This design was run with a modified .lib file in place of the original IHP SG13G2 PDK's. Gate delays, capacitances and power were changed (see the excerpt below), so these are not the results of the original IHP SG13G2. The PDK's .lef, .gds and wire RC files are unchanged.

[config.mk]
export PLATFORM = ihp-sg13g2
export DESIGN_NAME = ivl_uvm_ovl_rd_responder
export DESIGN_NICKNAME = d
export VERILOG_FILES = /design/src/rtl/ivl_uvm_ovl_rd_responder.sv
export SDC_FILE = /design/constraint.sdc
export NUM_CORES = 1
export LEC_CHECK = 0
export CAP_MARGIN = 15
export CORE_ASPECT_RATIO = 1.5
export CORE_MARGIN = 20
export CORE_UTILIZATION = 54
export DETAILED_ROUTE_END_ITERATION = 16
export DONT_BUFFER_PORTS = 1
export GPL_ROUTABILITY_DRIVEN = 0
export LIB_FILES = /design/modified/sg13g2_stdcell_typ_1p20V_25C.lib
export PLACE_DENSITY = 0.84
export REMOVE_ABC_BUFFERS = 1
export SLEW_MARGIN = 20
export SYNTH_ARGS = -nofsm -noshare
export SYNTH_HDL_FRONTEND = slang
export SYNTH_SLANG_ARGS = --single-unit
[constraint.sdc]
create_clock -name clk -period 1.5 [get_ports clk]
set_clock_uncertainty 0.05 [all_clocks]
set_input_delay 0.075 -clock clk [delete_from_list [all_inputs] [get_ports clk]]
set_output_delay 0.075 -clock clk [all_outputs]
set_load 0.1 [all_outputs]
[src/rtl/ivl_uvm_ovl_rd_responder.sv]
// ivl_uvm_ovl_rd_responder
// Read-side responder for the rd / rd_ack / DATA window protocol.
// A request on rd is accepted in IDLE or ACK. The word at addr is read from a
// small preloadable memory and returned after LATENCY cycles with a one-cycle
// rd_ack pulse. During the wait the bus shows the inverted word, so data is
// guaranteed to change inside every rd-to-rd_ack window.
module ivl_uvm_ovl_rd_responder #(
    parameter int DATA_W  = 8,
    parameter int ADDR_W  = 4,
    parameter int LATENCY = 1   // legal range 1..15
) (
    input  logic              clk,
    input  logic              reset,
    input  logic              rd,
    input  logic [ADDR_W-1:0] addr,
    input  logic              wr_en,
    input  logic [ADDR_W-1:0] wr_addr,
    input  logic [DATA_W-1:0] wr_data,
    output logic              rd_ack,
    output logic [DATA_W-1:0] data,
    output logic              busy,
    output logic [15:0]       txn_cnt
);

    typedef enum logic [1:0] {
        IDLE = 2'd0,
        WAIT = 2'd1,
        ACK  = 2'd2
    } state_t;

    // Counter load value: WAIT lasts LATENCY cycles, the last one with count 0.
    localparam logic [3:0] LAT_LOAD = 4'(LATENCY - 1);

    state_t            state;
    logic [3:0]        lat_cnt;
    logic [DATA_W-1:0] rdata_q;
    logic [DATA_W-1:0] mem [2**ADDR_W];
    logic              accept;

    // A new request can be taken whenever no read is in flight (IDLE or ACK).
    assign accept = rd && ((state == IDLE) || (state == ACK));

    // Preload write port; writes are suppressed in a reset cycle.
    // NOTE: the memory array has no reset -- clearing it would turn the RAM
    // into a register file; benches preload every word they intend to read.
    always_ff @(posedge clk) begin
        if (!reset && wr_en) begin
            mem[wr_addr] <= wr_data;
        end
    end

    // Request FSM with registered outputs: accept, count latency, acknowledge.
    // NOTE: non-blocking assignments here and in the write port mean a read
    // accept and a write to the same address on one edge return the old word.
    always_ff @(posedge clk) begin
        if (reset) begin
            state   <= IDLE;
            lat_cnt <= 4'd0;
            rdata_q <= '0;
            rd_ack  <= 1'b0;
            data    <= '0;
            busy    <= 1'b0;
            txn_cnt <= 16'd0;
        end else begin
            rd_ack <= 1'b0;
            case (state)
                WAIT: begin
                    if (lat_cnt == 4'd0) begin
                        state  <= ACK;
                        rd_ack <= 1'b1;
                        data   <= rdata_q;
                        busy   <= 1'b0;
                        if (txn_cnt != 16'hFFFF) begin
                            txn_cnt <= txn_cnt + 16'd1;
                        end
                    end else begin
                        lat_cnt <= lat_cnt - 4'd1;
                    end
                end
                default: begin
                    // IDLE and ACK behave alike: take a request or go quiet.
                    if (accept) begin
                        rdata_q <= mem[addr];
                        data    <= ~mem[addr];   // turnaround marker
                        lat_cnt <= LAT_LOAD;
                        busy    <= 1'b1;
                        state   <= WAIT;
                    end else begin
                        state <= IDLE;
                    end
                end
            endcase
        end
    end

endmodule

[ihp-sg13g2_excerpts/config.mk]
# From ihp-sg13g2/config.mk (excerpt)
# The design's config.mk overrides what is set with ?=.
export DONT_USE_CELLS += \
sg13g2_lgcp_1 \
sg13g2_sighold \
sg13g2_slgcp_1 \
sg13g2_dfrbp_2
export IO_PLACER_V ?= Metal2
export IO_PLACER_H ?= Metal3
export MIN_ROUTING_LAYER    ?= Metal2
export MAX_ROUTING_LAYER    ?= Metal5
[ihp-sg13g2_excerpts/tech.lef]
# From ihp-sg13g2/lef/sg13g2_tech.lef (excerpt)
LAYER Metal1
  TYPE ROUTING ;
  DIRECTION HORIZONTAL ;
  PITCH 0.42 ;
  WIDTH 0.16 ;
END Metal1
LAYER Metal2
  TYPE ROUTING ;
  DIRECTION VERTICAL ;
  PITCH 0.48 ;
  WIDTH 0.20 ;
END Metal2
LAYER Metal3
  TYPE ROUTING ;
  DIRECTION HORIZONTAL ;
  PITCH 0.42 ;
  WIDTH 0.20 ;
END Metal3
LAYER Metal4
  TYPE ROUTING ;
  DIRECTION VERTICAL ;
  PITCH 0.48 ;
  WIDTH 0.20 ;
END Metal4
LAYER Metal5
  TYPE ROUTING ;
  DIRECTION HORIZONTAL ;
  PITCH 0.42 ;
  WIDTH 0.20 ;
END Metal5
# From ihp-sg13g2/lef/sg13g2_stdcell.lef (excerpt)
SITE CoreSite
  CLASS CORE ;
  SIZE 0.48 BY 3.78 ;
END CoreSite
[ihp-sg13g2_excerpts/setRC.tcl]
# From ihp-sg13g2/setRC.tcl (excerpt)
# kohm/um and pF/um, for estimates until the routed wires are extracted.
set_layer_rc -layer Metal2 -resistance 2.53519E-03 -capacitance 1.69121E-04
set_layer_rc -layer Metal3 -resistance 1.54329E-03 -capacitance 1.82832E-04
set_layer_rc -layer Metal4 -resistance 6.31424E-04 -capacitance 1.66454E-04
set_layer_rc -layer Metal5 -resistance 6.84051E-04 -capacitance 8.57431E-05
set_wire_rc -signal -resistance 2.07259E-03 -capacitance 1.73072E-04
set_wire_rc -clock -resistance 2.48603E-03 -capacitance 1.44812E-04
[ihp-sg13g2_excerpts/modified/cells.lib]
/* Modified .lib (not the original IHP SG13G2 values) */
/* An excerpt, not the whole library; the values are the modified ones that the flow read. It holds,
   for a selection of cell families, the type with the most total area after synthesis of run 1. It
   also covers part of the worst setup path after layout of run 1. Some of that path's arcs have
   their delay table, with only the index points near the path's slews and loads. Where several
   tables fit an arc's edges, the slowest sets its delay; tables that set no delay on this path are
   left out. Further tables are examples, with their first few index points only. Other cells,
   attributes and tables are omitted. */
/* /design/modified/sg13g2_stdcell_typ_1p20V_25C.lib (modified) */
library (sg13g2_stdcell_typ_1p20V_25C) {
  delay_model : table_lookup;
  capacitive_load_unit (1,pf);
  leakage_power_unit : "1pW";
  time_unit : "1ns";
  voltage_unit : "1V";
  input_threshold_pct_fall : 50;
  input_threshold_pct_rise : 50;
  nom_voltage : 1.2;
  output_threshold_pct_fall : 50;
  output_threshold_pct_rise : 50;
  slew_lower_threshold_pct_fall : 20;
  slew_lower_threshold_pct_rise : 20;
  slew_upper_threshold_pct_fall : 80;
  slew_upper_threshold_pct_rise : 80;
  power_lut_template (POWER_7x7ds1) {
    variable_1 : input_transition_time;
    variable_2 : total_output_net_capacitance;
  }
  lu_table_template (TIMING_DELAY_7x7ds1) {
    variable_1 : input_net_transition;
    variable_2 : total_output_net_capacitance;
  }
  power_lut_template (passive_POWER_7x1ds1) {
    variable_1 : input_transition_time;
  }
  cell (sg13g2_a21oi_1) {
    area : 9.072;
    cell_leakage_power : 74.41;
    pin (Y) {
      direction : "output";
      function : "!((A1*A2)+B1)";
      max_capacitance : 0.3;
      timing () {
        related_pin : "A1";
        timing_sense : negative_unate;
        timing_type : combinational;
        cell_rise (TIMING_DELAY_7x7ds1) {
          index_1 ("0.0186, 0.0966");
          index_2 ("0.001, 0.0234");
          values ( \
            "0.0816237, 0.310943", \
            "0.126407, 0.367422" \
          );
        }
      }
    }
    pin (A1) {
      direction : "input";
      capacitance : 0.00253169;
      rise_capacitance : 0.00250817;
      fall_capacitance : 0.00255521;
    }
    pin (A2) {
      direction : "input";
      capacitance : 0.00256157;
      rise_capacitance : 0.00260049;
      fall_capacitance : 0.00252265;
    }
    pin (B1) {
      direction : "input";
      capacitance : 0.00241776;
      rise_capacitance : 0.00247699;
      fall_capacitance : 0.00235854;
    }
  }
  cell (sg13g2_and2_1) {
    area : 9.072;
    cell_leakage_power : 48.1635;
    pin (X) {
      direction : "output";
      function : "(A*B)";
      max_capacitance : 0.3;
      timing () {
        related_pin : "A";
        timing_sense : positive_unate;
        timing_type : combinational;
        cell_rise (TIMING_DELAY_7x7ds1) {
          index_1 ("0.0186, 0.0966, 0.174");
          index_2 ("0.001, 0.0234");
          values ( \
            "0.100109, 0.203974", \
            "0.148716, 0.25405", \
            "0.180613, 0.287194" \
          );
        }
      }
    }
    pin (A) {
      direction : "input";
      capacitance : 0.0020849;
      rise_capacitance : 0.00208638;
      fall_capacitance : 0.00208341;
    }
    pin (B) {
      direction : "input";
      capacitance : 0.00207962;
      rise_capacitance : 0.00212339;
      fall_capacitance : 0.00203585;
    }
  }
  cell (sg13g2_buf_2) {
    area : 9.072;
    cell_leakage_power : 85.3261;
    pin (X) {
      direction : "output";
      function : "A";
      max_capacitance : 0.6;
      timing () {
        related_pin : "A";
        timing_sense : positive_unate;
        timing_type : combinational;
        cell_fall (TIMING_DELAY_7x7ds1) {
          index_1 ("0.0966, 0.174");
          index_2 ("0.001, 0.0468, 0.078");
          values ( \
            "0.125554, 0.206592, 0.25203", \
            "0.156325, 0.23982, 0.285455" \
          );
        }
      }
    }
    pin (A) {
      direction : "input";
      capacitance : 0.00240972;
      rise_capacitance : 0.00244996;
      fall_capacitance : 0.00236948;
    }
  }
  cell (sg13g2_dfrbpq_1) {
    area : 48.9888;
    cell_leakage_power : 239.943;
    pin (Q) {
      direction : "output";
      function : "IQ";
      max_capacitance : 0.3;
      timing () {
        related_pin : "CLK";
        timing_sense : non_unate;
        timing_type : rising_edge;
        cell_fall (TIMING_DELAY_7x7ds1) {
          index_1 ("0.0186, 0.0966");
          index_2 ("0.001, 0.0234, 0.039");
          values ( \
            "0.169714, 0.23003, 0.268104", \
            "0.211083, 0.271538, 0.309763" \
          );
        }
      }
    }
    pin (CLK) {
      direction : "input";
      capacitance : 0.00213265;
      rise_capacitance : 0.0022864;
      fall_capacitance : 0.00195328;
      internal_power () {
        rise_power (passive_POWER_7x1ds1) {
          index_1 ("0.0186, 0.0966");
          values ( \
            "0.0180063, 0.0173766" \
          );
        }
      }
    }
    pin (D) {
      direction : "input";
      capacitance : 0.00109311;
      rise_capacitance : 0.00108534;
      fall_capacitance : 0.00110088;
    }
    pin (RESET_B) {
      direction : "input";
      capacitance : 0.00391673;
      rise_capacitance : 0.00392437;
      fall_capacitance : 0.00391035;
    }
    ff (IQ,IQN) {
      clear : "RESET_B'";
      clocked_on : "CLK";
      next_state : "D";
    }
  }
  cell (sg13g2_inv_1) {
    area : 5.4432;
    cell_leakage_power : 29.6115;
    pin (Y) {
      direction : "output";
      function : "!(A)";
      max_capacitance : 0.3;
      timing () {
        related_pin : "A";
        timing_sense : negative_unate;
        timing_type : combinational;
        cell_rise (TIMING_DELAY_7x7ds1) {
          index_1 ("0.0186, 0.0966");
          index_2 ("0.001, 0.0234, 0.039");
          values ( \
            "0.0306414, 0.126496, 0.190924", \
            "0.0593518, 0.189795, 0.25679" \
          );
        }
      }
    }
    pin (A) {
      direction : "input";
      capacitance : 0.00220794;
      rise_capacitance : 0.00224778;
      fall_capacitance : 0.0021681;
    }
  }
  cell (sg13g2_mux2_1) {
    area : 18.144;
    cell_leakage_power : 142.877;
    pin (X) {
      direction : "output";
      function : "(!S*A0)+(S*A1)";
      max_capacitance : 0.3;
      timing () {
        related_pin : "S";
        timing_sense : negative_unate;
        timing_type : combinational;
        when : "(A0 * !A1)";
        cell_rise (TIMING_DELAY_7x7ds1) {
          index_1 ("0.0186, 0.0966");
          index_2 ("0.001, 0.0234, 0.039");
          values ( \
            "0.221879, 0.354824, 0.438695", \
            "0.285817, 0.418961, 0.50286" \
          );
        }
      }
      internal_power () {
        related_pin : "S";
        rise_power (POWER_7x7ds1) {
          index_1 ("0.0186, 0.0966, 0.174");
          index_2 ("0.001, 0.0234");
          values ( \
            "0.0148859, 0.0155101", \
            "0.0147361, 0.0153286", \
            "0.0146849, 0.0151614" \
          );
        }
      }
    }
    pin (A0) {
      direction : "input";
      capacitance : 0.00205761;
      rise_capacitance : 0.00208903;
      fall_capacitance : 0.00202618;
    }
    pin (A1) {
      direction : "input";
      capacitance : 0.00213461;
      rise_capacitance : 0.00216591;
      fall_capacitance : 0.00210332;
    }
    pin (S) {
      direction : "input";
      capacitance : 0.00373723;
      rise_capacitance : 0.00377148;
      fall_capacitance : 0.00370298;
    }
  }
  cell (sg13g2_nand2_2) {
    area : 10.8864;
    pin (Y) {
      direction : "output";
      function : "!(A*B)";
      max_capacitance : 0.6;
      timing () {
        related_pin : "A";
        timing_sense : negative_unate;
        timing_type : combinational;
        cell_fall (TIMING_DELAY_7x7ds1) {
          index_1 ("0.0966, 0.174");
          index_2 ("0.001, 0.0468");
          values ( \
            "0.0622902, 0.217453", \
            "0.077388, 0.263479" \
          );
        }
      }
    }
    pin (A) {
      direction : "input";
      capacitance : 0.00575937;
      rise_capacitance : 0.00585475;
      fall_capacitance : 0.005664;
    }
    pin (B) {
      direction : "input";
      capacitance : 0.00588452;
      rise_capacitance : 0.00613088;
      fall_capacitance : 0.00563817;
    }
  }
  cell (sg13g2_nand3_1) {
    area : 9.072;
    cell_leakage_power : 56.6701;
    pin (Y) {
      direction : "output";
      function : "!(A*B*C)";
      max_capacitance : 0.3;
    }
    pin (A) {
      direction : "input";
      capacitance : 0.00296616;
      rise_capacitance : 0.00300321;
      fall_capacitance : 0.00292911;
    }
    pin (B) {
      direction : "input";
      capacitance : 0.00309977;
      rise_capacitance : 0.00320836;
      fall_capacitance : 0.00299119;
    }
    pin (C) {
      direction : "input";
      capacitance : 0.00306855;
      rise_capacitance : 0.00319326;
      fall_capacitance : 0.00294383;
    }
  }
  cell (sg13g2_nand4_1) {
    area : 10.8864;
    pin (Y) {
      direction : "output";
      function : "!(A*B*C*D)";
      max_capacitance : 0.3;
      timing () {
        related_pin : "C";
        timing_sense : negative_unate;
        timing_type : combinational;
        cell_fall (TIMING_DELAY_7x7ds1) {
          index_1 ("0.0186, 0.0966");
          index_2 ("0.001, 0.0234");
          values ( \
            "0.101363, 0.329106", \
            "0.134195, 0.367491" \
          );
        }
      }
    }
    pin (A) {
      direction : "input";
      capacitance : 0.00295716;
      rise_capacitance : 0.00298954;
      fall_capacitance : 0.00292477;
    }
    pin (B) {
      direction : "input";
      capacitance : 0.00310065;
      rise_capacitance : 0.00320019;
      fall_capacitance : 0.0030011;
    }
    pin (C) {
      direction : "input";
      capacitance : 0.00311994;
      rise_capacitance : 0.00323257;
      fall_capacitance : 0.00300731;
    }
    pin (D) {
      direction : "input";
      capacitance : 0.00308932;
      rise_capacitance : 0.00321491;
      fall_capacitance : 0.00296374;
    }
  }
  cell (sg13g2_nor2_1) {
    area : 7.2576;
    cell_leakage_power : 37.3156;
    pin (Y) {
      direction : "output";
      function : "!(A+B)";
      max_capacitance : 0.3;
      internal_power () {
        related_pin : "B";
        rise_power (POWER_7x7ds1) {
          index_1 ("0.0186, 0.0966");
          index_2 ("0.001, 0.0234");
          values ( \
            "0.00367142, 0.00435812", \
            "0.00353431, 0.00394181" \
          );
        }
      }
    }
    pin (A) {
      direction : "input";
      capacitance : 0.00249336;
      rise_capacitance : 0.00246999;
      fall_capacitance : 0.00251673;
    }
    pin (B) {
      direction : "input";
      capacitance : 0.00239363;
      rise_capacitance : 0.00245407;
      fall_capacitance : 0.00233318;
    }
  }
  cell (sg13g2_nor3_2) {
    area : 16.3296;
    pin (Y) {
      direction : "output";
      function : "!(A+B+C)";
      max_capacitance : 0.6;
      timing () {
        related_pin : "C";
        timing_sense : negative_unate;
        timing_type : combinational;
        cell_rise (TIMING_DELAY_7x7ds1) {
          index_1 ("0.0186, 0.0966");
          index_2 ("0.001, 0.0468");
          values ( \
            "0.0587983, 0.321978", \
            "0.0882998, 0.359206" \
          );
        }
      }
    }
    pin (A) {
      direction : "input";
      capacitance : 0.00472295;
      rise_capacitance : 0.00466901;
      fall_capacitance : 0.00477689;
    }
    pin (B) {
      direction : "input";
      capacitance : 0.00471648;
      rise_capacitance : 0.00471512;
      fall_capacitance : 0.00471782;
    }
    pin (C) {
      direction : "input";
      capacitance : 0.00456892;
      rise_capacitance : 0.00470938;
      fall_capacitance : 0.00442844;
    }
  }
  cell (sg13g2_nor4_2) {
    area : 21.7728;
    pin (Y) {
      direction : "output";
      function : "!(A+B+C+D)";
      max_capacitance : 0.6;
      timing () {
        related_pin : "A";
        timing_sense : negative_unate;
        timing_type : combinational;
        cell_rise (TIMING_DELAY_7x7ds1) {
          index_1 ("0.0186, 0.0966");
          index_2 ("0.001, 0.0468, 0.078");
          values ( \
            "0.141229, 0.490365, 0.724527", \
            "0.173558, 0.523392, 0.758396" \
          );
        }
      }
    }
    pin (A) {
      direction : "input";
      capacitance : 0.00472228;
      rise_capacitance : 0.00466773;
      fall_capacitance : 0.00477683;
    }
    pin (B) {
      direction : "input";
      capacitance : 0.00468807;
      rise_capacitance : 0.00467384;
      fall_capacitance : 0.00470229;
    }
    pin (C) {
      direction : "input";
      capacitance : 0.00465109;
      rise_capacitance : 0.00467412;
      fall_capacitance : 0.00462806;
    }
    pin (D) {
      direction : "input";
      capacitance : 0.00453786;
      rise_capacitance : 0.00468932;
      fall_capacitance : 0.00438639;
    }
  }
  cell (sg13g2_o21ai_1) {
    area : 9.072;
    cell_leakage_power : 50.656;
    pin (Y) {
      direction : "output";
      function : "!((A1+A2)*B1)";
      max_capacitance : 0.3;
      timing () {
        related_pin : "A1";
        timing_sense : negative_unate;
        timing_type : combinational;
        cell_rise (TIMING_DELAY_7x7ds1) {
          index_1 ("0.0186, 0.0966");
          index_2 ("0.001, 0.0234, 0.039");
          values ( \
            "0.0942465, 0.315314, 0.466687", \
            "0.134441, 0.361005, 0.512778" \
          );
        }
      }
    }
    pin (A1) {
      direction : "input";
      capacitance : 0.00340527;
      rise_capacitance : 0.00349882;
      fall_capacitance : 0.00331171;
    }
    pin (A2) {
      direction : "input";
      capacitance : 0.00337401;
      rise_capacitance : 0.00356282;
      fall_capacitance : 0.0031852;
    }
    pin (B1) {
      direction : "input";
      capacitance : 0.00324173;
      rise_capacitance : 0.00333262;
      fall_capacitance : 0.00315084;
    }
  }
  cell (sg13g2_tiehi) {
    area : 7.2576;
    cell_leakage_power : 33.6783;
    pin (L_HI) {
      direction : "output";
      function : "1";
    }
  }
  cell (sg13g2_xnor2_1) {
    area : 14.5152;
    cell_leakage_power : 74.0115;
    pin (Y) {
      direction : "output";
      function : "!(A^B)";
      max_capacitance : 0.3;
      timing () {
        related_pin : "A";
        timing_sense : non_unate;
        timing_type : combinational;
        cell_rise (TIMING_DELAY_7x7ds1) {
          index_1 ("0.0186, 0.0966, 0.174");
          index_2 ("0.001, 0.0234");
          values ( \
            "0.0587478, 0.201328", \
            "0.0884928, 0.23607", \
            "0.106971, 0.266076" \
          );
        }
      }
    }
    pin (A) {
      direction : "input";
      capacitance : 0.00449743;
      rise_capacitance : 0.00452398;
      fall_capacitance : 0.00447088;
    }
    pin (B) {
      direction : "input";
      capacitance : 0.00407065;
      rise_capacitance : 0.00408769;
      fall_capacitance : 0.00405361;
    }
  }
}
# results with the modified .lib
# == Word-level counts from Yosys, hierarchy flattened ==
# Memories as Yosys holds them, arrays and structs flattened.
# Cells that the tools add are included.
# W data, S select, Z words.
# word_totals
regBits,40
ramBits,128
in_bits,20
output_inout_bits,26
elab_cells,44
memories,1
# memory_table
name,words,word_bits,rd,rd_clocked_by_memory_dff,wr,line,text
mem,16,8,1,0,1,37,logic [DATA_W-1:0] mem [2**ADDR_W];
# classes
add_sub_neg,2
n_eq_ne,5
muxes,15
bitwise_logic,2
reduce_logical,12
# op_table
op,count
$mux W8,3
$add A16 B1 Y16 const B,1
$ne A16 B16 Y1 const B,1
$mux W4,3
$not A8 Y8,1
$mux W1,7
$reduce_and A2 Y1,3
$logic_not A4 Y1,1
$mux W2,2
$ne A2 B2 Y1 const B,2
$sub A4 B1 Y4 const B,1
$reduce_and A3 Y1,1
$eq A2 B1 Y1 const B,1
$eq A2 B2 Y1 const B,1
$logic_and A1 B1 Y1,2
$logic_not A2 Y1,1
$reduce_bool A2 Y1,1
$reduce_or A2 Y1,1
$logic_not A1 Y1,1
$logic_or A1 B1 Y1,1
$not A1 Y1,1

# == Logic depth before layout (Yosys ltp) ==
# Gate-level depths: netlist of run 1.
# logic_depth
word_depth,5
mapped_depth,7
ltp_nobuf,5

# == Least setup slack after synthesis of run 1 ==
# Ideal clock, no wire load.
# synth_timing
kind,register to register
start,register txn_cnt[10]
end,register txn_cnt[1]
setup_ps,140
arrival_ps,1892
required_time_ps,1310
slack_ps,-581
stages_incl_launch_ff,8
path_buffers,2
period_less_slack_ps,2081
path_cell_list,dfrbpq_1 > and4_1 > buf_2 > and3_1 > buf_8 > a21oi_2 > and2_1 > mux2_1
# synth_via
elab_chain_len,2
# synth_rtl
element,line,text
"start, declared",22,output logic [15:0] txn_cnt
"start signal, assigned",74,txn_cnt <= txn_cnt + 16'd1;
$ne A16 B16 Y1,73,if (txn_cnt != 16'hFFFF) begin
$reduce_and A3 Y1 (no source line),-,
# Every way passes these cells.
# A chain may end at the register's enable or synchronous reset.

# == Final worst setup path of run 1 ==
# layout_timing
start,register lat_cnt[0]
end,register txn_cnt[13]
# layout_via
elab_chain_len,2
# layout_rtl
element,line,text
"start, declared",35,logic [3:0] lat_cnt;
"start signal, assigned",77,lat_cnt <= lat_cnt - 4'd1;
$logic_not A4 Y1,68,if (lat_cnt == 4'd0) begin
$reduce_and A3 Y1 (no source line),-,
# Every way passes these cells.

# == Use of the excerpt's cells after synthesis of run 1 ==
# synth_cells_by_type
lib_cell,count,total_area_um2
dfrbpq_1,168,8230.1
mux2_1,130,2358.7
nor2_1,35,254.0
buf_2,25,226.8
a21oi_1,24,217.7
o21ai_1,22,199.6
and2_1,15,136.1
nand3_1,14,127.0
xnor2_1,6,87.1
inv_1,15,81.6
nand4_1,5,54.4
nor4_2,1,21.8
nor3_2,1,16.3
nand2_2,1,10.9
tiehi,1,7.3
other types (16),140,2307.2
total,603,14336.7

# == Worst setup path after layout of run 1, arc by arc ==
# Loads are pin plus wire capacitance. Wire resistance can move a delay away from a plain table lookup.
# layout_launch
kind,register to register
launch_clk_at_ns,0.4771
# layout_arcs
lib_cell,arc,edge_in_out,input_wire_delay_ns,in_slew_ns,load_pF,cell_delay_ns
dfrbpq_1,CLK -> Q,rise -> fall,0.0000,0.0322,0.0094,0.1996
nor4_2,A -> Y,fall -> rise,0.0000,0.0414,0.0111,0.2275
buf_1,A -> X,rise -> rise,0.0001,0.1922,0.0051,0.1541
nand4_1,C -> Y,rise -> fall,0.0001,0.0470,0.0035,0.1391
buf_2,A -> X,fall -> fall,0.0000,0.1172,0.0243,0.1750
nor3_2,C -> Y,fall -> rise,0.0005,0.0660,0.0104,0.1315
nand2_2,A -> Y,rise -> fall,0.0001,0.1515,0.0059,0.0918
mux2_1,S -> X,fall -> rise,0.0001,0.0658,0.0040,0.2785
# layout_path_end
arrival_ns,1.8752
required_time_ns,1.7848
slack_ns,-0.0904

# results with the modified .lib
==> results of run 1 <==
-- power groups by stage --
stage / registers (W) / clock network [W] / logic [W]
6_report: 0.0116 / 0.00580 / 0.00142
5_1_grt: 0.0117 / 0.00602 / 0.00151
4_1_cts: 0.0116 / 0.00581 / 0.00135
3_5_place_dp: 0.0117 / 0 / 0.00128
3_3_place_gp: 0.0116 / 0 / 0.00124
2_1_floorplan: 0.0117 / 0 / 0.000996
-- flip-flops by register name (all words and copies together), names as in the netlist --
register / cells
state: 2
busy: 1
mem: 128
rdata_q: 8
data: 8
rd_ack: 1
lat_cnt: 4
txn_cnt: 16
-- stage by stage --
| step | total power (W) | cells |
|---|---|---|
| global placement | 0.0129 | 800 |
| detailed placement | 0.0130 | 800 |
| CTS | 0.0188 | 884 |
| global route | 0.0192 | 913 |
| finish | 0.0188 | 913 |
| floorplan | 0.0127 | 710 |
-- layer usage --
layer	global-route usage [%]	share of wire, %
Metal5	0	0
Metal3	11.2	37
Metal4	0.0546	3.4
Metal2	24.8	59
-- cell usage after synthesis, drive strengths merged (6+ instances only) --
cell type / count
a22oi: 18
nand3: 14
a21oi: 26
o21ai: 22
nand2: 18
inv: 15
buf: 60
dfrbpq: 168
xnor2: 6
nor3: 9
nor2: 35
nor2b: 6
and2: 15
mux2: 130
nand2b: 6
mux4: 32
nor4: 7
-- logic make-up (layout without fill, tap and decap cells) --
| kind of cell | after synthesis | in the layout | share of synthesized area, % |
|---|---|---|---|
| compound gates | 67 | 67 | 4.56 |
| xor+xnor | 8 | 8 | 0.810 |
| buf+inv | 75 | 218 | 4.64 |
| flops | 168 | 168 | 57.4 |
| mux | 162 | 162 | 25.0 |
| other cells | 1 | 168 | 0.0506 |
| simple gates | 122 | 122 | 7.57 |
-- area by class of cell --
| class | count | share of cell area, % |
|---|---|---|
| flip-flops and latches | 168 | 45.4 |
| multi-input cells | 359 | 30.7 |
| clock buffers | 49 | 8.27 |
| repair buffers | 146 | 8.27 |
| tie cells | 168 | 6.71 |
| inverters | 15 | 0.449 |
| clock inverters | 8 | 0.240 |
-- repair_timing --
action | 4_1_cts | 5_1_grt
pin swaps | 17 | 31
hold endpoints to repair | 158 | 28
resized for setup | 12 | 41
setup endpoints to repair | 17 | 28
setup buffers | 14 | 13
-- worst min-delay path by stage --
| stage | startpoint | endpoint | slack (ps) | cells after the start |
|---|---|---|---|---|
| 2_1_floorplan | reset | busy$_SDFFE_PP0P_ | 90 | 1 |
| 3_3_place_gp | reset | txn_cnt[12]$_SDFFE_PP0P_ | 120 | 1 |
| 3_5_place_dp | reset | txn_cnt[12]$_SDFFE_PP0P_ | 120 | 1 |
| 4_1_cts | reset | txn_cnt[9]$_SDFFE_PP0P_ | -380 | 1 |
| 5_1_grt | reset | txn_cnt[12]$_SDFFE_PP0P_ | -410 | 1 |
| 6_report | reset | txn_cnt[7]$_SDFFE_PP0P_ | -380 | 1 |
==> metrics.txt, run 1 <==
# TYPE chip_impl_metric gauge
chip_impl_metric{name="layout-drive-gt1-share",unit="%"} 14.5
chip_impl_info{name="worstSetupStartpointType",value="flip-flop"} 1
chip_impl_metric{name="critPathRequiredTime",unit="ps"} 1780
chip_impl_metric{name="detailroute.via_count",unit=""} 5675
chip_impl_info{name="ys_dominant_reg_cell",value="dfrbpq_1"} 1
chip_impl_metric{name="report.final.slew_viol_count",unit=""} 0
chip_impl_metric{name="detail_route.wirelength.metal2",unit="um"} 16100
chip_impl_metric{name="placement.cell_area",unit="sq um"} 15900
chip_impl_metric{name="dpl_worst_slack",unit="ps"} -131
chip_impl_metric{name="worstSkewPairLatency",unit="ps"} 480
chip_impl_metric{name="setup_tns_final",unit="ps"} -666
chip_impl_info{name="reg2reg_from",value="lat_cnt[0]$_SDFFE_PP0P_"} 1
chip_impl_metric{name="first_iter_violations",unit=""} 377
chip_impl_metric{name="grt_remaining_overflow",unit=""} 0
chip_impl_metric{name="per_cell_via_count_in_the_routed_design",unit=""} 6.22
chip_impl_info{name="cpLargestDelayFamily",value="simple AND/OR/NAND/NOR gates"} 1
chip_impl_metric{name="synthesis.area",unit="sq um"} 14300
chip_impl_metric{name="grt_max_degree",unit=""} 35
chip_impl_metric{name="timing.hold.ws",unit="ps"} -383
chip_impl_metric{name="synth.ff_latch_count",unit=""} 168
chip_impl_metric{name="power.share.clock",unit="%"} 30.8
chip_impl_metric{name="floorplan.io_pins",unit=""} 46
chip_impl_metric{name="num_antenna_cells",unit=""} 0
chip_impl_metric{name="cts_hold_buffers",unit=""} 14
chip_impl_info{name="path_cells",value="nor4_2 > buf_1 > nand4_1 > buf_2 > nor3_2 > nand2_2 > mux2_1"} 1
chip_impl_info{name="violations_in_the_final_reports",value="negative hold slack, max-fanout violations, negative setup slack"} 1
chip_impl_info{name="synth.largest_area_cell",value="dfrbpq_1"} 1
chip_impl_metric{name="yosysWarningCount",unit=""} 1
chip_impl_metric{name="final.period_utilization",unit="%"} 106
chip_impl_metric{name="drc",unit=""} 0
chip_impl_metric{name="worst_setup_hold_path_clk_slew",unit="ps"} 30
chip_impl_metric{name="detailroute.wirelength.metal3",unit="um"} 10100
chip_impl_info{name="path_class",value="flip-flop to flip-flop"} 1
chip_impl_metric{name="cts_max_path_buffers",unit=""} 3
chip_impl_metric{name="postSynthCellCount",unit=""} 603
chip_impl_metric{name="post-synth-top-area-fraction",unit="%"} 57.4
chip_impl_info{name="status",value="finished, violations left"} 1
chip_impl_metric{name="cpPeakStageDelay",unit="ps"} 280
chip_impl_info{name="critPathCaptureType",value="flip-flop"} 1
chip_impl_metric{name="final_nets",unit=""} 927
chip_impl_metric{name="share_comb_of_total_power",unit="%"} 7.5
chip_impl_metric{name="fill_cell_instance_count_of_the_final_layout",unit=""} 1061
chip_impl_metric{name="ff2ff_path_depth",unit=""} 7
chip_impl_metric{name="placeableCoreArea",unit="sq um"} 26000
chip_impl_info{name="most-common-layout-cells",value="168 x tiehi, 156 x dfrbpq_1, 130 x mux2_1"} 1
chip_impl_metric{name="fp-row-count",unit=""} 52
chip_impl_metric{name="taps",unit=""} 0
chip_impl_metric{name="yosysSeqAreaShare",unit="%"} 57.4
chip_impl_metric{name="cts_made_buffers",unit=""} 49
chip_impl_metric{name="number_of_max_cap_violations",unit=""} 0
chip_impl_metric{name="clkSinkCount",unit=""} 168
chip_impl_metric{name="synth_cell_type_count",unit=""} 31
chip_impl_info{name="synth_area_leaders",value="dfrbpq_1 57%, mux2_1 16%, mux4_1 8.5%"} 1
chip_impl_metric{name="power.share.switching",unit="%"} 10.5
chip_impl_metric{name="slew-limit-headroom",unit="%"} 74.8
chip_impl_info{name="timing.hold.worst.class",value="input port to flip-flop"} 1
chip_impl_metric{name="floorplan.initialDensity",unit="%"} 55.1
chip_impl_metric{name="grt.total_usage",unit="%"} 8.60
chip_impl_info{name="worst_r2r_endpoint",value="txn_cnt[13]$_SDFFE_PP0P_"} 1
chip_impl_metric{name="area_growth_syn_to_layout",unit="%"} 26.8
chip_impl_metric{name="power.sequential.fraction",unit="%"} 61.7
chip_impl_metric{name="leakage_power_of_the_design",unit="nW"} 351
chip_impl_metric{name="wirelength",unit="um"} 27200
chip_impl_info{name="timing.critical_path.from",value="lat_cnt[0]$_SDFFE_PP0P_"} 1
chip_impl_metric{name="port_buffers",unit=""} 0
chip_impl_metric{name="hold_violation_total_from_the_final_report",unit=""} 28
chip_impl_metric{name="reg2reg_slack",unit="ps"} -90
chip_impl_metric{name="post-route-cell-area",unit="sq um"} 18200
chip_impl_metric{name="grt_antenna_before_repair",unit=""} 0
chip_impl_metric{name="routed_wire_length_per_instance",unit="um"} 29.7
chip_impl_metric{name="die_y",unit="um"} 240
chip_impl_info{name="worst_path_max_delay_cell",value="mux2_1"} 1
chip_impl_metric{name="timing.final.ws_setup",unit="ps"} -90.5
chip_impl_info{name="endpoint",value="txn_cnt[13]$_SDFFE_PP0P_"} 1
chip_impl_metric{name="dp.final_hpwl",unit="um"} 18400
chip_impl_metric{name="drtPass1Iterations",unit=""} 4
chip_impl_metric{name="routed_wire_length_on_metal4",unit="um"} 930
chip_impl_metric{name="achievable_frequency",unit="MHz"} 629
chip_impl_metric{name="period_needed",unit="ps"} 1590
chip_impl_info{name="cts_tree",value="done"} 1
chip_impl_metric{name="chipWidth",unit="um"} 173
chip_impl_metric{name="critical_path_arrival",unit="ps"} 1880
chip_impl_metric{name="postSynthAreaPerCell",unit="sq um"} 23.8
chip_impl_info{name="clk_root_buffer_cell",value="buf_8"} 1
chip_impl_metric{name="power.net_switching",unit="W"} 0.00198
chip_impl_metric{name="drv_fanout",unit=""} 1
chip_impl_metric{name="power.density",unit="nW/um^2"} 1040
chip_impl_metric{name="cp_num_buf_inv",unit=""} 2
chip_impl_metric{name="multi_input_area",unit="sq um"} 5580
chip_impl_metric{name="peakVddDrop",unit="mV"} 44.9
chip_impl_metric{name="cp.depth",unit=""} 7
chip_impl_info{name="setup_repair_after_global_routing_missed_its_margin",value="true"} 1
chip_impl_metric{name="wire_length_of_the_first_global_routing_pass",unit="um"} 41100
chip_impl_info{name="final_common_cell",value="tiehi"} 1
chip_impl_metric{name="fp.dieArea",unit="sq um"} 41500
chip_impl_metric{name="timing.critical_path.fanout_max",unit=""} 4
chip_impl_metric{name="grt_pass1_vias",unit=""} 5639
chip_impl_metric{name="cell_internal_pwr",unit="W"} 0.0168
chip_impl_metric{name="setup_viol",unit=""} 13
chip_impl_metric{name="finalCoreUtilization",unit="%"} 69.8
chip_impl_metric{name="regArea",unit="sq um"} 8250
chip_impl_metric{name="htree_num_levels",unit=""} 5
chip_impl_metric{name="tightestPinTransition",unit="ps"} 633
chip_impl_metric{name="postRouteAntennaNets",unit=""} 0
Power figures use the tool's default switching activity.
==> run 2: changes to the inputs <==
--- a/config.mk
+++ b/config.mk
@@ -6,14 +6,16 @@
 export NUM_CORES = 1
 export LEC_CHECK = 0
 export CAP_MARGIN = 15
-export CORE_ASPECT_RATIO = 1.5
+export CELL_PAD_IN_SITES_DETAIL_PLACEMENT = 0
+export CELL_PAD_IN_SITES_GLOBAL_PLACEMENT = 1
+export CORE_ASPECT_RATIO = 0.5
 export CORE_MARGIN = 20
-export CORE_UTILIZATION = 54
+export CORE_UTILIZATION = 48
 export DETAILED_ROUTE_END_ITERATION = 16
 export DONT_BUFFER_PORTS = 1
 export GPL_ROUTABILITY_DRIVEN = 0
 export LIB_FILES = /design/modified/sg13g2_stdcell_typ_1p20V_25C.lib
-export PLACE_DENSITY = 0.84
+export PLACE_DENSITY = 0.86
 export REMOVE_ABC_BUFFERS = 1
 export SLEW_MARGIN = 20
 export SYNTH_ARGS = -nofsm -noshare
# results with the modified .lib
==> metrics.txt, run 2 (same netlist as run 1, synthesis figures left out) <==
# TYPE chip_impl_metric gauge
chip_impl_metric{name="setup_tns_final",unit="ps"} -1760
chip_impl_metric{name="placement.cell_area",unit="sq um"} 16100
chip_impl_info{name="path_class",value="flip-flop to flip-flop"} 1
chip_impl_metric{name="cts_hold_buffers",unit=""} 13
chip_impl_metric{name="critPathRequiredTime",unit="ps"} 1780
chip_impl_metric{name="drtPass1Iterations",unit=""} 4
chip_impl_metric{name="period_needed",unit="ps"} 1720
chip_impl_info{name="worstSetupStartpointType",value="flip-flop"} 1
chip_impl_info{name="worst_r2r_endpoint",value="data[3]$_SDFFE_PP0P_"} 1
chip_impl_info{name="status",value="finished, violations left"} 1
chip_impl_metric{name="area_growth_syn_to_layout",unit="%"} 26.7
chip_impl_metric{name="placeableCoreArea",unit="sq um"} 28600
chip_impl_metric{name="worst_setup_hold_path_clk_slew",unit="ps"} 30
chip_impl_metric{name="slew-limit-headroom",unit="%"} 74.3
chip_impl_metric{name="layout-drive-gt1-share",unit="%"} 12.2
chip_impl_metric{name="number_of_max_cap_violations",unit=""} 0
chip_impl_metric{name="ff2ff_path_depth",unit=""} 6
chip_impl_metric{name="post-route-cell-area",unit="sq um"} 18200
chip_impl_metric{name="cts_max_path_buffers",unit=""} 3
chip_impl_metric{name="hold_violation_total_from_the_final_report",unit=""} 31
chip_impl_info{name="reg2reg_from",value="mem[5][3]$_DFFE_PP_"} 1
chip_impl_metric{name="wire_length_of_the_first_global_routing_pass",unit="um"} 39400
chip_impl_info{name="critPathCaptureType",value="flip-flop"} 1
chip_impl_metric{name="cell_internal_pwr",unit="W"} 0.0169
chip_impl_metric{name="leakage_power_of_the_design",unit="nW"} 438
chip_impl_metric{name="detailroute.wirelength.metal3",unit="um"} 11900
chip_impl_metric{name="floorplan.initialDensity",unit="%"} 50.2
chip_impl_info{name="largest_registers",value="mem: 128 flops, txn_cnt: 16 flops"} 1
chip_impl_metric{name="routed_wire_length_per_instance",unit="um"} 28.4
chip_impl_metric{name="drv_fanout",unit=""} 1
chip_impl_info{name="timing.critical_path.from",value="mem[5][3]$_DFFE_PP_"} 1
chip_impl_metric{name="power.sequential.fraction",unit="%"} 61.4
chip_impl_metric{name="final_nets",unit=""} 946
chip_impl_metric{name="clkSinkCount",unit=""} 168
chip_impl_metric{name="power.share.clock",unit="%"} 30.8
chip_impl_metric{name="grt.total_usage",unit="%"} 7.45
chip_impl_metric{name="die_y",unit="um"} 162
chip_impl_metric{name="reg2reg_slack",unit="ps"} -220
chip_impl_metric{name="achievable_frequency",unit="MHz"} 583
chip_impl_metric{name="fp.dieArea",unit="sq um"} 46100
chip_impl_metric{name="report.final.slew_viol_count",unit=""} 0
chip_impl_metric{name="detail_route.wirelength.metal2",unit="um"} 14100
chip_impl_metric{name="cpPeakStageDelay",unit="ps"} 400
chip_impl_metric{name="peakVddDrop",unit="mV"} 15.7
chip_impl_info{name="violations_in_the_final_reports",value="negative hold slack, max-fanout violations, negative setup slack"} 1
chip_impl_info{name="final_common_cell",value="tiehi"} 1
chip_impl_metric{name="largest_reg_flops",unit=""} 128
chip_impl_metric{name="tightestPinTransition",unit="ps"} 643
chip_impl_metric{name="dp.final_hpwl",unit="um"} 17600
chip_impl_metric{name="power.net_switching",unit="W"} 0.00198
chip_impl_metric{name="setup_viol",unit=""} 24
chip_impl_metric{name="timing.final.ws_setup",unit="ps"} -215
chip_impl_metric{name="per_cell_via_count_in_the_routed_design",unit=""} 5.71
chip_impl_info{name="path_cells",value="mux4_1 > a22oi_1 > buf_2 > and2_2 > o21ai_1 > a21oi_1"} 1
chip_impl_info{name="cts_tree",value="done"} 1
chip_impl_metric{name="wirelength",unit="um"} 26500
chip_impl_metric{name="htree_num_levels",unit=""} 5
chip_impl_metric{name="chipWidth",unit="um"} 284
chip_impl_metric{name="grt_antenna_before_repair",unit=""} 0
chip_impl_metric{name="share_comb_of_total_power",unit="%"} 7.8
chip_impl_metric{name="floorplan.io_pins",unit=""} 46
chip_impl_metric{name="power.share.switching",unit="%"} 10.5
chip_impl_metric{name="fp-row-count",unit=""} 31
chip_impl_metric{name="timing.critical_path.fanout_max",unit=""} 2
chip_impl_metric{name="timing.hold.ws",unit="ps"} -391
chip_impl_metric{name="grt_pass1_vias",unit=""} 5614
chip_impl_metric{name="grt_max_degree",unit=""} 35
chip_impl_metric{name="first_iter_violations",unit=""} 209
chip_impl_metric{name="finalCoreUtilization",unit="%"} 63.6
chip_impl_metric{name="worstSkewPairLatency",unit="ps"} 480
chip_impl_info{name="timing.hold.worst.class",value="input port to flip-flop"} 1
chip_impl_info{name="setup_repair_after_global_routing_missed_its_margin",value="true"} 1
chip_impl_metric{name="drc",unit=""} 0
chip_impl_metric{name="routed_wire_length_on_metal4",unit="um"} 465
chip_impl_metric{name="port_buffers",unit=""} 0
chip_impl_info{name="endpoint",value="data[3]$_SDFFE_PP0P_"} 1
chip_impl_metric{name="taps",unit=""} 0
chip_impl_info{name="worst_path_max_delay_cell",value="mux4_1"} 1
chip_impl_metric{name="postRouteAntennaNets",unit=""} 0
chip_impl_info{name="clk_root_buffer_cell",value="buf_8"} 1
chip_impl_metric{name="critical_path_arrival",unit="ps"} 1990
chip_impl_metric{name="final.period_utilization",unit="%"} 114
chip_impl_metric{name="num_antenna_cells",unit=""} 0
chip_impl_info{name="max_flop_register",value="mem"} 1
chip_impl_metric{name="detailroute.via_count",unit=""} 5319
chip_impl_metric{name="grt_remaining_overflow",unit=""} 0
chip_impl_info{name="most-common-layout-cells",value="168 x tiehi, 163 x dfrbpq_1, 130 x mux2_1"} 1
chip_impl_metric{name="power.density",unit="nW/um^2"} 1040
chip_impl_metric{name="cts_made_buffers",unit=""} 49
## run 2: cell types whose count changed in the layout (fill, tap and decap cells not counted), moves of 5 or more
cell and change:
buf_1 +23, dfrbpq_1 +7, dfrbpq_2 -7, a21oi_1 +5, a21oi_2 -5, buf_8 -5
## run 2: worst min-delay path by stage
stage	endpoint	depth (start not counted)	startpoint
4_1_cts	txn_cnt[6]$_SDFFE_PP0P_	1	reset
6_report	txn_cnt[5]$_SDFFE_PP0P_	1	reset
3_5_place_dp	txn_cnt[6]$_SDFFE_PP0P_	1	reset
3_3_place_gp	txn_cnt[4]$_SDFFE_PP0P_	1	reset
2_1_floorplan	busy$_SDFFE_PP0P_	1	reset
5_1_grt	txn_cnt[5]$_SDFFE_PP0P_	1	reset
## run 2: per-stage QoR
step | hold slack [ps] | worst slack, ps | total power [W] | std cells
detailed placement | 111 | -175 | 0.0130 | 834
floorplan | 89.6 | -684 | 0.0127 | 710
global route | -426 | -352 | 0.0193 | 932
global placement | 108 | -147 | 0.0130 | 834
CTS | -400 | -229 | 0.0189 | 908
finish | -391 | -215 | 0.0189 | 932
## run 2: timing repair
action	in CTS	in global routing
hold endpoints to repair	159	29
pin swaps	14	22
gates cloned	0	0
gates resized for setup	13	18
setup endpoints to repair	21	29
setup buffers	4	7
## run 2: worst max-delay path, delay by kind of cell, from the launching register on
family	cells	cell delay [ps]
simple gates	1	190
compound gates	3	540
buf+inv	1	190
mux	1	400
flops	1	190
## run 2: cell type report
| type | instances | area [sq um] |
|---|---|---|
| clock buffers | 49 | 1500 |
| clock inverters | 8 | 43.5 |
| fillers | 1308 | 10400 |
| inverters | 15 | 81.6 |
| multi-input cells | 359 | 5530 |
| flip-flops and latches | 168 | 8240 |
| tie cells | 168 | 1220 |
| repair buffers | 165 | 1550 |
## run 2: power by group through the flow
stage	Clock, W	Sequential, W	Combinational (W)
after floorplan	0	0.0117	0.000996
after global placement	0	0.0116	0.00133
after detailed placement	0	0.0117	0.00135
after CTS	0.00586	0.0116	0.00144
after global routing	0.00606	0.0116	0.00157
final	0.00581	0.0116	0.00147
## run 2: routing by layer
layer	global-route usage (%)	vias to the layer above	share of wire (%)
Metal2	18.6	2410	53
Metal5	0	-	0.0076
Metal1	-	2817	-
Metal4	0.0572	2	1.8
Metal3	11.9	90	45
==> run 3: changes to the inputs <==
--- a/config.mk
+++ b/config.mk
@@ -15,7 +15,7 @@
 export DONT_BUFFER_PORTS = 1
 export GPL_ROUTABILITY_DRIVEN = 0
 export LIB_FILES = /design/modified/sg13g2_stdcell_typ_1p20V_25C.lib
-export PLACE_DENSITY = 0.86
+export PLACE_DENSITY = 0.76
 export REMOVE_ABC_BUFFERS = 1
 export SLEW_MARGIN = 20
 export SYNTH_ARGS = -nofsm -noshare
# results with the modified .lib
==> metrics.txt, run 3 (same netlist as run 1, synthesis figures left out) <==
# TYPE chip_impl_metric gauge
chip_impl_metric{name="htree_num_levels",unit=""} 5
chip_impl_info{name="most-common-layout-cells",value="168 x tiehi, 163 x dfrbpq_1, 130 x mux2_1"} 1
chip_impl_metric{name="wire_length_of_the_first_global_routing_pass",unit="um"} 39200
chip_impl_metric{name="per_cell_via_count_in_the_routed_design",unit=""} 5.56
chip_impl_metric{name="port_buffers",unit=""} 0
chip_impl_metric{name="chipWidth",unit="um"} 284
chip_impl_metric{name="fp.dieArea",unit="sq um"} 46100
chip_impl_metric{name="power.sequential.fraction",unit="%"} 61.4
chip_impl_metric{name="detailroute.via_count",unit=""} 5211
chip_impl_metric{name="cell_internal_pwr",unit="W"} 0.0169
chip_impl_metric{name="final.period_utilization",unit="%"} 106
chip_impl_metric{name="ff2ff_path_depth",unit=""} 6
chip_impl_metric{name="grt_util_metal3",unit="%"} 12.4
chip_impl_metric{name="tightestPinTransition",unit="ps"} 642
chip_impl_metric{name="drv_fanout",unit=""} 1
chip_impl_info{name="violations_in_the_final_reports",value="negative hold slack, max-fanout violations, negative setup slack"} 1
chip_impl_info{name="status",value="finished, violations left"} 1
chip_impl_metric{name="grt_antenna_before_repair",unit=""} 0
chip_impl_metric{name="cts_hold_buffers",unit=""} 13
chip_impl_metric{name="hold_violation_total_from_the_final_report",unit=""} 29
chip_impl_info{name="reg2reg_from",value="mem[7][1]$_DFFE_PP_"} 1
chip_impl_metric{name="die_y",unit="um"} 162
chip_impl_info{name="final_common_cell",value="tiehi"} 1
chip_impl_info{name="worstHoldEndpoint",value="txn_cnt[6]$_SDFFE_PP0P_"} 1
chip_impl_metric{name="taps",unit=""} 0
chip_impl_metric{name="floorplan.initialDensity",unit="%"} 50.2
chip_impl_info{name="path_class",value="flip-flop to flip-flop"} 1
chip_impl_metric{name="share_comb_of_total_power",unit="%"} 7.9
chip_impl_metric{name="clkSinkCount",unit=""} 168
chip_impl_metric{name="finalCoreUtilization",unit="%"} 64.2
chip_impl_info{name="grt_most_used_layer",value="Metal2"} 1
chip_impl_metric{name="grt_pass1_vias",unit=""} 5638
chip_impl_metric{name="layout-drive-gt1-share",unit="%"} 12.6
chip_impl_info{name="timing.hold.worst.class",value="input port to flip-flop"} 1
chip_impl_info{name="worstSetupStartpointType",value="flip-flop"} 1
chip_impl_info{name="max_flop_register",value="mem"} 1
chip_impl_metric{name="final_nets",unit=""} 951
chip_impl_info{name="setup_repair_after_global_routing_missed_its_margin",value="true"} 1
chip_impl_info{name="worst_r2r_endpoint",value="data[1]$_SDFFE_PP0P_"} 1
chip_impl_metric{name="grt_remaining_overflow",unit=""} 0
chip_impl_metric{name="fp-row-count",unit=""} 31
chip_impl_metric{name="dp.cells",unit=""} 835
chip_impl_metric{name="global_route.usage.metal2",unit="%"} 17.7
chip_impl_metric{name="groute.layer.metal4.usage",unit="%"} 0.0381
chip_impl_metric{name="leakage_power_of_the_design",unit="nW"} 428
chip_impl_metric{name="slew-limit-headroom",unit="%"} 74.4
chip_impl_metric{name="power.share.switching",unit="%"} 10.3
chip_impl_metric{name="peakVddDrop",unit="mV"} 15.1
chip_impl_metric{name="cts_made_buffers",unit=""} 49
chip_impl_metric{name="number_of_max_cap_violations",unit=""} 0
chip_impl_metric{name="postRouteAntennaNets",unit=""} 0
chip_impl_metric{name="report.final.slew_viol_count",unit=""} 0
chip_impl_metric{name="timing.hold.ws",unit="ps"} -393
chip_impl_metric{name="min_path_cells",unit=""} 1
chip_impl_metric{name="cts_max_path_buffers",unit=""} 3
chip_impl_metric{name="area_growth_syn_to_layout",unit="%"} 28.0
chip_impl_metric{name="num_antenna_cells",unit=""} 0
chip_impl_metric{name="dp.final_hpwl",unit="um"} 16700
chip_impl_info{name="hold_path_startpoint",value="reset"} 1
chip_impl_metric{name="worst_setup_hold_path_clk_slew",unit="ps"} 30
chip_impl_metric{name="drtPass1Iterations",unit=""} 5
chip_impl_metric{name="period_needed",unit="ps"} 1590
chip_impl_metric{name="routed_wire_length_per_instance",unit="um"} 27.1
chip_impl_metric{name="floorplan.io_pins",unit=""} 46
chip_impl_metric{name="largest_reg_flops",unit=""} 128
chip_impl_metric{name="power.net_switching",unit="W"} 0.00194
chip_impl_metric{name="critical_path_arrival",unit="ps"} 1870
chip_impl_metric{name="setup_viol",unit=""} 11
chip_impl_metric{name="fin_cells",unit=""} 937
chip_impl_metric{name="timing.critical_path.fanout_max",unit=""} 2
chip_impl_metric{name="first_iter_violations",unit=""} 203
chip_impl_metric{name="grt.total_usage",unit="%"} 7.38
chip_impl_metric{name="achievable_frequency",unit="MHz"} 630
chip_impl_info{name="clk_root_buffer_cell",value="buf_8"} 1
chip_impl_metric{name="power.density",unit="nW/um^2"} 1030
chip_impl_info{name="largest_registers",value="mem: 128 flops, txn_cnt: 16 flops"} 1
chip_impl_metric{name="wirelength",unit="um"} 25400
chip_impl_metric{name="timing.final.ws_setup",unit="ps"} -86.9
chip_impl_metric{name="critPathRequiredTime",unit="ps"} 1780
chip_impl_metric{name="fill_cell_instance_count_of_the_final_layout",unit=""} 1338
chip_impl_metric{name="report.power.total",unit="W"} 0.0189
chip_impl_metric{name="power.share.clock",unit="%"} 30.7
chip_impl_metric{name="reg2reg_slack",unit="ps"} -90
chip_impl_metric{name="grt_max_degree",unit=""} 35
chip_impl_info{name="critPathCaptureType",value="flip-flop"} 1
chip_impl_metric{name="placeableCoreArea",unit="sq um"} 28600
chip_impl_metric{name="worstSkewPairLatency",unit="ps"} 480
chip_impl_metric{name="drc",unit=""} 0
chip_impl_info{name="cts_tree",value="done"} 1
-- run 3: cell types whose count changed in the layout (fill, tap and decap cells not counted), sizes merged --
cell | before | now
buf | 201 | 206
-- run 3: worst max-delay path, cell delays in order (launching register included) --
cell	delay [ps]
dfrbpq_1	190
mux4_1	370
a22oi_1	220
buf_2	200
and2_2	200
o21ai_1	100
a21oi_1	120
-- run 3: worst max path at each step --
stage | startpoint | slack (ps) | end | cells past startpoint
2_1_floorplan | state[0]$_SDFFE_PP0P_ | -680 | data[0]$_SDFFE_PP0P_ | 5
3_3_place_gp | addr[2] | -70 | data[5]$_SDFFE_PP0P_ | 5
3_5_place_dp | addr[2] | -110 | data[5]$_SDFFE_PP0P_ | 5
4_1_cts | lat_cnt[3]$_SDFFE_PP0P_ | -60 | txn_cnt[13]$_SDFFE_PP0P_ | 7
5_1_grt | mem[5][2]$_DFFE_PP_ | -220 | data[2]$_SDFFE_PP0P_ | 5
6_report | mem[7][1]$_DFFE_PP_ | -90 | data[1]$_SDFFE_PP0P_ | 6
-- run 3: metrics by stage --
step / worst slack [ps] / TNS [ps] / area (sq um)
finish: -86.9 / -460 / 18400
global route: -220 / -2940 / 18400
CTS: -61.9 / -432 / 18100
detailed placement: -105 / -827 / 16200
global placement: -70.4 / -440 / 16200
floorplan: -684 / -14030 / 15000
-- run 3: layer usage --
metal   share of wire [%]  wire [um]
Metal2                 53      13500
Metal3                 45      11500
Metal4                1.2        294
Metal5               0.12         31
-- run 3: layout make-up --
type | instances | area (sq um) | share of cell area [%]
Clock buffer | 49 | 1500 | 8.19
Inverter | 15 | 81.6 | 0.445
Timing Repair Buffer | 170 | 1760 | 9.60
Multi-Input combinational cell | 359 | 5510 | 30.0
Sequential cell | 168 | 8240 | 44.9
Tie cell | 168 | 1220 | 6.64
Clock inverter | 8 | 43.5 | 0.237
-- run 3: what timing repair did --
action	in CTS	in global routing
resized for setup	8	23
pin swaps	18	25
endpoints found under the setup margin	21	35
hold endpoints to repair	158	29
setup buffers	5	11
-- run 3: power groups by stage --
stage | Combinational (W) | Sequential, W | Clock [W]
final | 0.00149 | 0.0116 | 0.00579
after global placement | 0.00135 | 0.0117 | 0
after global routing | 0.00160 | 0.0116 | 0.00605
after detailed placement | 0.00137 | 0.0117 | 0
after CTS | 0.00146 | 0.0116 | 0.00584
after floorplan | 0.000996 | 0.0117 | 0
